### src/rtl/downcounter.sv
// downcounter: loadable N-bit down counter / interval timer.
//
// Counts from a loaded value toward zero, one step per enabled cycle while
// running. Raises a one-cycle terminal-count pulse on each expiry. In one-shot
// mode it then parks at zero with a sticky done flag. In auto-reload mode it
// restarts from the loaded value.
//
// State table
//   state | meaning
//   IDLE  | no count in progress; q holds 0; en ignored
//   RUN   | counting down on en; busy=1
//   DONE  | one-shot count expired; q holds 0; done=1; en ignored
//
// Ports
//   clk    in   system clock, rising edge
//   reset  in   synchronous active-high reset
//   en     in   count enable
//   load   in   load strobe (captures d and mode, starts a new count)
//   d      in   [N-1:0] load value
//   mode   in   0 = one-shot, 1 = auto-reload (latched on load)
//   q      out  [N-1:0] current count, registered
//   tc     out  terminal-count pulse, registered
//   busy   out  high while in RUN
//   done   out  sticky one-shot expiry flag
module downcounter #(
  parameter int N = 4
) (
  input  logic         clk,
  input  logic         reset,
  input  logic         en,
  input  logic         load,
  input  logic [N-1:0] d,
  input  logic         mode,
  output logic [N-1:0] q,
  output logic         tc,
  output logic         busy,
  output logic         done
);

  typedef enum logic [1:0] {
    IDLE = 2'd0,
    RUN  = 2'd1,
    DONE = 2'd2
  } state_t;

  localparam logic [N-1:0] ONE = {{(N-1){1'b0}}, 1'b1};

  state_t       state;
  logic [N-1:0] reload;
  logic         mode_r;

  always_ff @(posedge clk) begin
    if (reset) begin
      state  <= IDLE;
      q      <= '0;
      reload <= '0;
      mode_r <= 1'b0;
      tc     <= 1'b0;
      busy   <= 1'b0;
      done   <= 1'b0;
    end else if (load) begin
      // A load always wins over a coincident expiry, so no tc here.
      q      <= d;
      reload <= d;
      mode_r <= mode;
      tc     <= 1'b0;
      done   <= 1'b0;
      if (d != '0) begin
        state <= RUN;
        busy  <= 1'b1;
      end else begin
        state <= IDLE;
        busy  <= 1'b0;
      end
    end else begin
      tc <= 1'b0;
      case (state)
        RUN: begin
          if (q == '0) begin
            // Unreachable in normal operation; recover rather than wrap.
            state <= IDLE;
            busy  <= 1'b0;
          end else if (en) begin
            if (q == ONE) begin
              tc <= 1'b1;
              if (mode_r) begin
                // Reload directly so the period is exactly 'reload' cycles.
                q <= reload;
              end else begin
                q     <= '0;
                state <= DONE;
                busy  <= 1'b0;
                done  <= 1'b1;
              end
            end else begin
              q <= q - ONE;
            end
          end
        end
        IDLE: begin
          busy <= 1'b0;
          done <= 1'b0;
        end
        DONE: begin
          busy <= 1'b0;
          done <= 1'b1;
        end
        default: begin
          state <= IDLE;
          q     <= '0;
          busy  <= 1'b0;
          done  <= 1'b0;
        end
      endcase
    end
  end

endmodule
### config.mk
export PLATFORM = ihp-sg13g2
export DESIGN_NAME = downcounter
export DESIGN_NICKNAME = d
export VERILOG_FILES = /design/src/rtl/downcounter.sv
export SDC_FILE = /design/constraint.sdc
export NUM_CORES = 1
export LEC_CHECK = 0
export ABC_AREA = 1
export BUFFER_PORTS_ARGS = -buffer_cell sg13g2_buf_4
export CAP_MARGIN = 10
export CORE_AREA = 20 20 83 86
export CTS_BUF_LIST = sg13g2_buf_16
export DETAILED_ROUTE_END_ITERATION = 8
export DIE_AREA = 0 0 103 106
export PLACE_DENSITY_LB_ADDON = 0.12
export SETUP_SLACK_MARGIN = 0.05
export SKIP_LAST_GASP = 1
export SYNTH_ARGS = -nofsm -noshare
export SYNTH_HDL_FRONTEND = slang
export SYNTH_SLANG_ARGS = --single-unit
### constraint.sdc
create_clock -name clk -period 0.8 [get_ports clk]
set_input_delay 0.24 -clock clk [delete_from_list [all_inputs] [get_ports clk]]
set_output_delay 0.24 -clock clk [all_outputs]
set_load 0.1 [all_outputs]
**Yosys cells after proc, flatten, opt, wreduce, memory -nomap -nowiden**

Index checks and enable logic that the tools add are counted.

- $add $sub $neg: 1
- Equality and inequality tests: 13
- Mux-type cells: 26
- Bitwise gates (word level): 2
- Reduce and logical (&&, ||, !) cells: 10

Operators by type and width:

| kind | count |
|---|---|
| 4-bit two-way mux | 5 |
| 1-bit two-way mux | 13 |
| 4-bit inequality test (second input constant) | 3 |
| 2-bit two-way mux | 5 |
| 2-bit inequality test (second input constant) | 4 |
| 4-bit one-hot mux with 2 select lines | 1 |
| 4-bit AND reduction | 2 |
| 3-bit inequality test (second input constant) | 2 |
| 3-bit AND reduction | 2 |
| 5-bit OR reduction | 1 |
| 4-bit by 1-bit == test with 1-bit output (second input constant) | 1 |
| 4-bit logical NOT | 1 |
| 2-bit one-hot mux with 2 select lines | 1 |
| 4-bit nonzero test | 1 |
| 2-bit OR reduction | 2 |
| 4-bit by 1-bit subtractor with 4-bit output (second input constant) | 1 |
| 2-bit by 1-bit == test with 1-bit output (second input constant) | 1 |
| 2-bit == test (second input constant) | 1 |
| 2-bit logical NOT | 1 |
| 2-bit by 1-bit inequality test with 1-bit output (second input constant) | 1 |
| 1-bit inverter | 2 |
| 1-bit one-hot mux with 2 select lines | 1 |

- Register bits after elaboration: 14
- Output and inout port bits: 7
- Logic and storage cells: 59

**Depth between registers and ports, before layout**

Gate-level depths: netlist (run 1).

- Depth in word-level cells: 6
- Mapped depth: 8
- Depth with buffers taken out: 8

**Worst setup path before layout (run 1)**

OpenSTA, ideal clock, no wires.

- Path type: flip-flop to flip-flop
- From: register q[0]
- To: register q[2]
- Arrival: 1.020 ns
- Slack: -0.338 ns
- Cell stages (with the launch flop): 9
- Clock period less this slack: 1.138 ns
- Cells stage by stage: dfrbpq_1 > nor2_2 > nand2_2 > nand2_2 > nand2_2 > nand2_2 > nand2_1 > nand2_1 > nor2_2

- Word-level cells in the longest chain between the ends: 6
- Elaborated cells on any way between the ends: 10

RTL lines:

| element | RTL line | text |
|---|---|---|
| start, declared | 34 | `output logic [N-1:0] q,` |
| start signal, assigned | 88 | `q <= reload;` |
| start signal, assigned | 96 | `q <= q - ONE;` |
| 4-bit by 1-bit subtractor with 4-bit output / 4-bit by 1-bit == test with 1-bit output (equally long branches) | 96, 84 |  |
| 4-bit two-way mux | 84 | `if (q == ONE) begin` |
| 4-bit two-way mux | 83 | `end else if (en) begin` |
| 4-bit two-way mux | 79 | `if (q == '0) begin` |
| 4-bit one-hot mux with 2 select lines | 77 | `case (state)` |
| 4-bit two-way mux | 61 | `end else if (load) begin` |

Several ways; a longest one is shown, not always the timed one. The select of a mux whose other input is x is not followed.
A chain may end at the register's enable or synchronous reset.

**Worst setup path in the final report (run 1)**

- From: register q[0]
- To: register q[1]

The elaborated chain is that of the path after synthesis.

==> out/summary.log, run 1 <==
[route] number of vias per cell after detailed routing 4.823
[synthesis] share of synthesized area occupied by flip-flops and latches 0.4599
[clock_network] insertion delay of the later-clocked pin in the worst-skew pair 0.12 ns
[synthesis] post-synth design cell area 1491 µm²
[clock_network] CTS tree built
[sta] final count of negative-setup-slack endpoints 8
[layout] Area Overhead vs Synth 56.57%
[sta] Final WS setup -0.05127 ns
[critical_path] data arrival time of the worst path 0.86 ns
[synthesis] cell count after synthesis 101
[sta] Final Skew 0.0008510 ns
[route] routed length per placed instance 18.77 µm
[grt] largest net degree at the start of global routing 9
[grt] number of antenna violations at the first check in global routing 0
[die] area inside the core boundary 3774 µm²
[sta] maximum clock rate 1.175 GHz
[synthesis] number of warnings reported in the yosys synthesis log 1
[clock_network] CTS root buf buf_16
[sta] Relative slew margins 0.9381
[placed_design] instance count after placement with tap cells included 151
[route] DR vias 791
[pwr] cell leakage power 0.1071 µW
[clock_network] clock-pin slew of the registers on the worst-case setup and hold paths 0.02 ns
[route] first-pass iteration count of the detailed router 4
[critical_path] longest individual stage delay on the worst path 0.22 ns
[die] well-tap cell count 0
[placed_design] number of buffers inserted by port buffering 15
[critical_path] Worst Path Buf+Inv 2
[sta] final setup TNS -0.3017 ns
[route] routed wl Metal3 1345 µm
[critical_path] gate family responsible for the most delay along the worst path simple AND/OR/NAND/NOR gates
[clock_network] maximum clock path buffer count 2
[placed_design] placer congestion estimate 0.4989
[layout] non-filler cells, final 164
[placed_design] HPWL after DPL 2391 µm
[layout] net total in the final layout 174
[critical_path] critical setup path kind reg -> reg
[sta] final critical-path share of the clock period 1.064
[die] Rows 16
[synthesis] average size of a mapped cell 14.77 µm²
[die] die height 106 µm
[die] I/O pins 16
[grt] remaining global-route overflow 0
[layout] number of antenna repair diodes 0
[sta] Worst Tran Pin Value 0.1552 ns
[clock_network] Post-CTS Hold Fix Bufs 0
[pwr] Total Power 2316 µW
[clock_network] number of CTS-inserted buffers 3
[synthesis] area leader, netlist dfrbpq_1
[pwr] power density of the placed cells 992.0 nW/µm²
[die] width of the chip 103 µm
[run] number of maximum-capacitance constraint violations 0
[pwr] Peak supply drop 0.02584 V
[route] total routed wirelength 3078 µm
[run_status] failing checks setup timing
[synthesis] area share of the leading cell type in the synthesized netlist 0.4599
[synthesis] post-synthesis cell type count 24
[worst_hold_path] worst hold path class in -> reg
[die] die outline area 10920 µm²
[grt] via count of the first global-routing pass 838
[route] Metal2 routed wirelength after detailed routing 1683 µm
[grt] GRT Overall Usage 0.04219
[critical_path] Max Fanout on Critical Path 5
[sta] final count of hold timing violations 0
[clock_network] # clock sinks 14
[sta] max-slew violation total from the final report 0
[synthesis] Area contributors post-synth dfrbpq_1, nand2_1, a21oi_1, nor2_2, nor2_1
[sta] unrepaired setup endpoints after global routing yes
[run_status] status finished, violations left
[grt] first-pass GRT wire length 4975 µm
[sta] max-fanout violation count 0
[layout] core occupancy in the finished layout 0.6188
[critical_path] most used cell along the critical path nor2_2
[route] Detailed Route Iter0 Violations 39
[die] Initial Utilization 0.3952
[route] amount of wire on Metal4 after detailed routing 49 µm
[layout] share of final-layout standard cells stronger than drive strength 1 0.3537
[critical_path] critical path capture point type flop
[sta] post-layout min period 0.8513 ns
[route] remaining number of nets flagged by the antenna check after routing 0
[critical_path] Startpoint Class flop
[route] number of DRC violations after detailed routing 0
[clock_network] CTS HTree Levels 1
[synthesis] Synth Register Bits 14
[critical_path] worst-path cell chain inv_4, nor2_2, buf_1, nand4_1, a21oi_1, nor2_1, nor2_2
[critical_path] endpoint required time on the critical path 0.81 ns
[critical_path] Critical Path Slowest Stage Cell dfrbpq_2
[layout] Filler Cell Count 214
## kinds of logic (layout without fill, tap and decap cells)
kind of cell,after synthesis,count (layout),synth area share
DFF,14,14,0.4599
and+or+nand+nor,57,57,0.3564
xor gates and xnor gates,2,2,0.01946
buffers and inverters,12,62,0.06813
other,1,14,0.004866
AOI/OAI and AO/OA,15,15,0.09124
## metal layers
layer | vias to the layer above | share of wire | global-route usage
Metal1 | 453 | - | -
Metal2 | 331 | 0.55 | 0.1113
Metal3 | 7 | 0.44 | 0.06452
Metal4 | 0 | 0.016 | 0
Metal5 | - | 0 | 0
## synthesized netlist by cell type (all sizes together)
master,n
nand2,24
nor2,15
dfrbpq,14
a21oi,12
inv,10
nand3,6
nand4,4
o21ai,3
buf,2
nand2b,2
and2,1
and4,1
nand3b,1
nor2b,1
nor3,1
nor4,1
tiehi,1
xnor2,1
xor2,1
## per-stage QoR
stage	area, µm²	worst slack [ns]	hold slack, ns
floorplan	1593	-0.1360	0.2748
global placement	1949	-0.1222	0.2994
detailed placement	1949	-0.1089	0.2980
CTS	2235	-0.04117	0.2675
global route	2335	-0.1369	0.2683
finish	2335	-0.05127	0.2697
## final timing paths
| path | start | to | slack [ns] | cells after the start |
|---|---|---|---|---|
| setup / recovery | q[0] | q[1] | -0.05 | 7 |
| hold / removal | reset | tc | 0.27 | 2 |
| setup reg to reg | q[0] | q[1] | -0.05 | 7 |
| hold reg to reg | reload[1] | reload[1] | 0.31 | 2 |
## cell usage in the layout, fill, tap and decap left out, types with 5 or more instances in the layout
cell      synthesis  final
nor2_2            7      9
nand2_1          19     16
nand3_1           6      6
dfrbpq_2          0      5
tiehi             1     14
inv_1             7      7
buf_1             0     26
nor2_1            8      6
buf_16            0      6
dfrbpq_1         14      9
buf_4             1     12
a21oi_1          12     10
nand2_2           5      8
## where the power goes
part           total [µW]  internal (µW)  switching, µW
combinational         513            238            274
clock                 760            550            210
sequential           1040           1010           29.7
## registers in the layout, indices dropped and copies added, names as in the netlist
register,flops
done,1
state,2
reload,4
mode_r,1
q,4
tc,1
busy,1
## cell type report
class                   instances  area [µm²]  share of cell area
tie cells                      14       101.6             0.04351
clock inverters                 1       5.443            0.002331
inverters                      10       65.32             0.02797
repair buffers                 48       606.0              0.2595
clock buffers                   3       136.1             0.05828
flip-flops and latches         14       694.9              0.2976
multi-input cells              74       725.8              0.3108
## repair_timing
action                     4_1_cts  5_1_grt
gates resized for setup         12       14
setup endpoints to repair       12       13
setup buffers                    6        4
pin swaps                        3        6
Power figures use the tool's default switching activity.
==> run 2, diff against run 1 <==
--- a/config.mk
+++ b/config.mk
@@ -12,6 +12,7 @@
 export CTS_BUF_LIST = sg13g2_buf_16
 export DETAILED_ROUTE_END_ITERATION = 8
 export DIE_AREA = 0 0 103 106
+export GPL_ROUTABILITY_DRIVEN = 0
 export PLACE_DENSITY_LB_ADDON = 0.12
 export SETUP_SLACK_MARGIN = 0.05
 export SKIP_LAST_GASP = 1
==> constraint.sdc (replaced) <==
create_clock -name clk -period 1 [get_ports clk]
set_input_delay 0.3 -clock clk [delete_from_list [all_inputs] [get_ports clk]]
set_output_delay 0.3 -clock clk [all_outputs]
set_load 0.1 [all_outputs]
==> out/summary.log, run 2 (same netlist as run 1, synthesis figures left out) <==
[critical_path] endpoint required time on the critical path 1.00 ns
[route] total routed wirelength 2535 µm
[critical_path] number of cells traversed by the worst register-to-register path 7
[route] routed length per placed instance 18.92 µm
[critical_path] critical setup path kind reg -> reg
[sta] post-layout min period 0.8733 ns
[critical_path] data arrival time of the worst path 0.87 ns
[clock_network] Post CTS Setup Buffer Count 0
[die] well-tap cell count 0
[sta] maximum clock rate 1.145 GHz
[route] first-pass iteration count of the detailed router 4
[worst_hold_path] terminating pin of the worst hold path reload[1]
[layout] Filler Cell Count 222
[route] number of DRC violations after detailed routing 0
[die] die height 106 µm
[pwr] Peak supply drop 0.006130 V
[route] number of vias per cell after detailed routing 5.239
[pwr] Total Power 1717 µW
[layout] share of final-layout standard cells stronger than drive strength 1 0.3134
[route] amount of wire on Metal4 after detailed routing 53 µm
[clock_network] post_cts resized 0
[worst_hold_path] worst hold path class reg -> reg
[clock_network] maximum clock path buffer count 2
[grt] remaining global-route overflow 0
[critical_path] worst reg2reg path startpoint q[0]
[sta] final count of hold timing violations 0
[grt] GRT Overall Usage 0.03651
[grt] number of antenna violations at the first check in global routing 0
[layout] Area Overhead vs Synth 29.81%
[sta] final count of negative-setup-slack endpoints 0
[sta] max-slew violation total from the final report 0
[sta] Final Skew 0.0008338 ns
[clock_network] CTS HTree Levels 1
[clock_network] clock-pin slew of the registers on the worst-case setup and hold paths 0.02 ns
[pwr] Power Internal 1346 µW
[critical_path] Startpoint Class flop
[layout] net total in the final layout 144
[grt] largest net degree at the start of global routing 9
[layout] core occupancy in the finished layout 0.5130
[placed_design] number of buffers inserted by port buffering 15
[pwr] share of total power consumed by net switching 0.2158
[clock_network] CTS tree built
[sta] final setup TNS 0 ns
[route] DR vias 702
[clock_network] # clock sinks 14
[layout] commonest cells after routing, fill and taps aside nand2_1, buf_4, tiehi
[layout] number of antenna repair diodes 0
[sta] max-fanout violation count 0
[layout] registers with the highest flip-flop counts q: 4 flops, reload: 4 flops, state: 2 flops
[route] routed wl Metal3 1159 µm
[clock_network] insertion delay of the later-clocked pin in the worst-skew pair 0.12 ns
[die] I/O pins 16
[layout] most common cell after layout, fill and taps aside nand2_1
[placed_design] HPWL after DPL 2083 µm
[sta] unrepaired setup endpoints after global routing no
[critical_path] critical path capture point type flop
[route] Metal2 routed wirelength after detailed routing 1322 µm
[critical_path] reg-to-reg critical path endpoint state[1]
[pwr] clock power share 0.352
[run_status] status finished, final reports clean
[clock_network] Post-CTS Hold Fix Bufs 0
[die] width of the chip 103 µm
[route] Detailed Route Iter0 Violations 42
[pwr] power density of the placed cells 886.9 nW/µm²
[worst_hold_path] instance count along the most critical hold path 2
[grt] first-pass GRT wire length 4168 µm
[clock_network] number of CTS-inserted buffers 3
[worst_hold_path] Min-Delay Startpoint reload[1]
[critical_path] Max Fanout on Critical Path 5
[route] remaining number of nets flagged by the antenna check after routing 0
[sta] final critical-path share of the clock period 0.8733
[die] area inside the core boundary 3774 µm²
[die] die outline area 10920 µm²
[grt] via count of the first global-routing pass 720
[sta] Relative slew margins 0.9420
[run] number of maximum-capacitance constraint violations 0
[pwr] Psw 370.5 µW
[die] Initial Utilization 0.3952
[sta] Worst Tran Pin Value 0.1454 ns
[pwr] portion of total power attributed to combinational logic 0.161
[clock_network] CTS root buf buf_16
[critical_path] register-to-register setup slack 0.13 ns
[pwr] cell leakage power 0.1267 µW
[pwr] share of power burned in registers 0.487
[die] Rows 16
==> run 2: cell types whose count changed in the layout (fill, tap and decap cells not counted), sizes merged <==
cell / delta
buf: -30
==> run 2: cell type report <==
cell class / count / area [µm²] / area share
flip-flops and latches: 14 / 693.1 / 0.3580
repair buffers: 18 / 239.5 / 0.1237
multi-input cells: 74 / 696.7 / 0.3599
clock buffers: 3 / 136.1 / 0.07029
clock inverters: 1 / 5.443 / 0.002812
inverters: 10 / 63.50 / 0.03280
tie cells: 14 / 101.6 / 0.05248
==> run 2: how the worst max path moves through the flow <==
stage          cells after the start  slack, ns  from  endpoint
2_1_floorplan                      8       0.06  q[2]      q[2]
4_1_cts                            7       0.12  q[0]  state[1]
5_1_grt                            8       0.06  q[2]      q[0]
6_report                           7       0.13  q[0]  state[1]
3_3_place_gp                       5       0.05  load      busy
3_5_place_dp                       5       0.05  load      busy
==> run 2: metrics by stage <==
stage / hold slack [ns] / instances / cell area [µm²] / worst slack, ns
global placement: 0.3017 / 130 / 1794 / 0.05498
detailed placement: 0.2989 / 130 / 1794 / 0.05063
finish: 0.3017 / 134 / 1936 / 0.1267
floorplan: 0.2748 / 114 / 1593 / 0.06365
global route: 0.3257 / 134 / 1936 / 0.05567
CTS: 0.3064 / 134 / 1936 / 0.1219
==> run 2: worst max-delay path, stage by stage, from the launching register on <==
cell and delay, ns:
dfrbpq_2 0.22, inv_4 0.04, nor2_2 0.10, nand2_2 0.08, nor2b_2 0.08, nand2b_2 0.11
a21oi_1 0.06, nor2_1 0.06
==> run 2: routing by layer <==
layer | vias to the layer above | GRT usage | part of all wire
Metal5 | - | 0 | 0
Metal4 | 0 | 0 | 0.021
Metal3 | 8 | 0.05596 | 0.46
Metal2 | 301 | 0.09609 | 0.52
Metal1 | 393 | - | -
==> run 2: power by group through the flow <==
stage	Sequential, µW	Combinational [µW]	Clock (µW)
floorplan	909	138	0
global placement	843	276	0
detailed placement	843	276	0
CTS	838	277	619
global route	841	302	642
finish	837	276	605
==> run 3, diff against run 2 <==
--- a/config.mk
+++ b/config.mk
@@ -8,10 +8,10 @@
 export ABC_AREA = 1
 export BUFFER_PORTS_ARGS = -buffer_cell sg13g2_buf_4
 export CAP_MARGIN = 10
-export CORE_AREA = 20 20 83 86
+export CORE_AREA = 18 18 81 84
 export CTS_BUF_LIST = sg13g2_buf_16
 export DETAILED_ROUTE_END_ITERATION = 8
-export DIE_AREA = 0 0 103 106
+export DIE_AREA = 0 0 99 102
 export GPL_ROUTABILITY_DRIVEN = 0
 export PLACE_DENSITY_LB_ADDON = 0.12
 export SETUP_SLACK_MARGIN = 0.05
==> out/summary.log, run 3 (same netlist as run 1, synthesis figures left out) <==
[run] number of maximum-capacitance constraint violations 0
[route] first-pass iteration count of the detailed router 4
[die] width of the chip 99 µm
[die] Rows 17
[layout] Area Overhead vs Synth 30.29%
[sta] final setup TNS 0 ns
[die] die height 102 µm
[layout] share of final-layout standard cells stronger than drive strength 1 0.3111
[grt] largest net degree at the start of global routing 9
[critical_path] Max Fanout on Critical Path 5
[sta] final count of negative-setup-slack endpoints 0
[clock_network] clock-pin slew of the registers on the worst-case setup and hold paths 0.02 ns
[layout] Filler Cell Count 255
[worst_hold_path] terminating pin of the worst hold path reload[0]
[route] number of DRC violations after detailed routing 0
[critical_path] register-to-register setup slack 0.13 ns
[grt] remaining global-route overflow 0
[critical_path] critical setup path kind reg -> reg
[pwr] power density of the placed cells 882.6 nW/µm²
[grt] first-pass GRT wire length 4082 µm
[grt] via count of the first global-routing pass 671
[sta] unrepaired setup endpoints after global routing no
[clock_network] CTS root buf buf_16
[route] DR vias 704
[sta] final count of hold timing violations 0
[critical_path] worst reg2reg path startpoint q[0]
[pwr] Total Power 1715 µW
[layout] core occupancy in the finished layout 0.4846
[sta] post-layout min period 0.8690 ns
[critical_path] data arrival time of the worst path 0.87 ns
[route] number of vias per cell after detailed routing 5.215
[placed_design] HPWL after DPL 2129 µm
[critical_path] number of cells traversed by the worst register-to-register path 7
[worst_hold_path] Min-Delay Startpoint reload[0]
[route] remaining number of nets flagged by the antenna check after routing 0
[layout] commonest cells after routing, fill and taps aside nand2_1, buf_4, tiehi
[placed_design] number of buffers inserted by port buffering 15
[clock_network] # clock sinks 14
[sta] max-slew violation total from the final report 0
[sta] final critical-path share of the clock period 0.8690
[clock_network] CTS HTree Levels 1
[worst_hold_path] worst hold path class reg -> reg
[die] well-tap cell count 0
[layout] multi-input logic area 696.7 µm²
[layout] net total in the final layout 145
[sta] Relative slew margins 0.9395
[critical_path] reg-to-reg critical path endpoint q[2]
[die] die outline area 10100 µm²
[route] routed length per placed instance 19.06 µm
[clock_network] number of CTS-inserted buffers 3
[route] Detailed Route Iter0 Violations 57
[grt] number of antenna violations at the first check in global routing 0
[sta] Final Skew 0.0003114 ns
[route] total routed wirelength 2573 µm
[critical_path] endpoint required time on the critical path 1.01 ns
[run_status] status finished, final reports clean
[layout] number of antenna repair diodes 0
[sta] maximum clock rate 1.151 GHz
[worst_hold_path] instance count along the most critical hold path 2
[clock_network] maximum clock path buffer count 2
[clock_network] insertion delay of the later-clocked pin in the worst-skew pair 0.12 ns
[sta] max-fanout violation count 0
[pwr] Peak supply drop 0.004678 V
[layout] total area of sequential cells 693.1 µm²
[sta] Worst Tran Pin Value 0.1517 ns
[layout] most common cell after layout, fill and taps aside nand2_1
[critical_path] Startpoint Class flop
[layout] registers with the highest flip-flop counts q: 4 flops, reload: 4 flops, state: 2 flops
[critical_path] critical path capture point type flop
[sta] worst hold margin 0.3009 ns
[die] Initial Utilization 0.3719
[grt] GRT Overall Usage 0.03838
[die] I/O pins 16
[pwr] cell leakage power 0.1375 µW
[die] area inside the core boundary 4010 µm²
[clock_network] CTS tree built
[critical_path] timing startpoint of the critical path q[0]
[run 3: changes by cell type in the layout (fill, tap and decap cells not counted), sizes merged]
| cell | delta |
|---|---|
| buf | +1 |
[run 3: how the worst max path moves through the flow]
| stage | to | slack (ns) | cells past startpoint |
|---|---|---|---|
| final | q[2] | 0.13 | 7 |
| after CTS | state[1] | 0.12 | 7 |
| after floorplan | q[2] | 0.06 | 8 |
| after global routing | q[3] | 0.06 | 7 |
| after global placement | busy | 0.06 | 5 |
| after detailed placement | state[1] | 0.05 | 6 |
[run 3: cell type report]
type	count	area share
Clock inverter	1	0.002801
Timing Repair Buffer	19	0.1270
Multi-Input combinational cell	74	0.3585
Clock buffer	3	0.07003
Tie cell	14	0.05229
Sequential cell	14	0.3567
Inverter	10	0.03268
[run 3: where the power goes]
part / internal (µW) / total [µW] / switching, µW
combinational: 97.6 / 279 / 181
clock: 440 / 599 / 159
sequential: 810 / 837 / 26.6
total: 1350 / 1720 / 367
[run 3: timing repair]
action                     in CTS  in global routing
setup endpoints to repair       0                  1
setup buffers                   0                  1
hold buffers                    0                  0
resized for setup               0                  0
[run 3: through the flow]
step	instance area (µm²)	instances	worst slack, ns
after floorplan	1593	114	0.06365
after global placement	1794	130	0.06308
after detailed placement	1794	130	0.05481
after CTS	1936	134	0.1191
after global routing	1943	135	0.05585
final	1943	135	0.1310
[run 3: layer usage]
metal | up-vias | GRT usage | routed length, µm
Metal1 | 395 | - | -
Metal2 | 301 | 0.09779 | 1415
Metal3 | 8 | 0.05946 | 1122
Metal4 | 0 | 0 | 36
Metal5 | - | 0 | 0
[run 3: worst max-delay path, cell delays in order, from the launching register on]
cell and delay (ns):
dfrbpq_2 0.23, inv_4 0.04, nor2_2 0.10, buf_1 0.10, nand4_1 0.10, a21oi_1 0.09, nor2_1 0.06, nor2_2 0.04
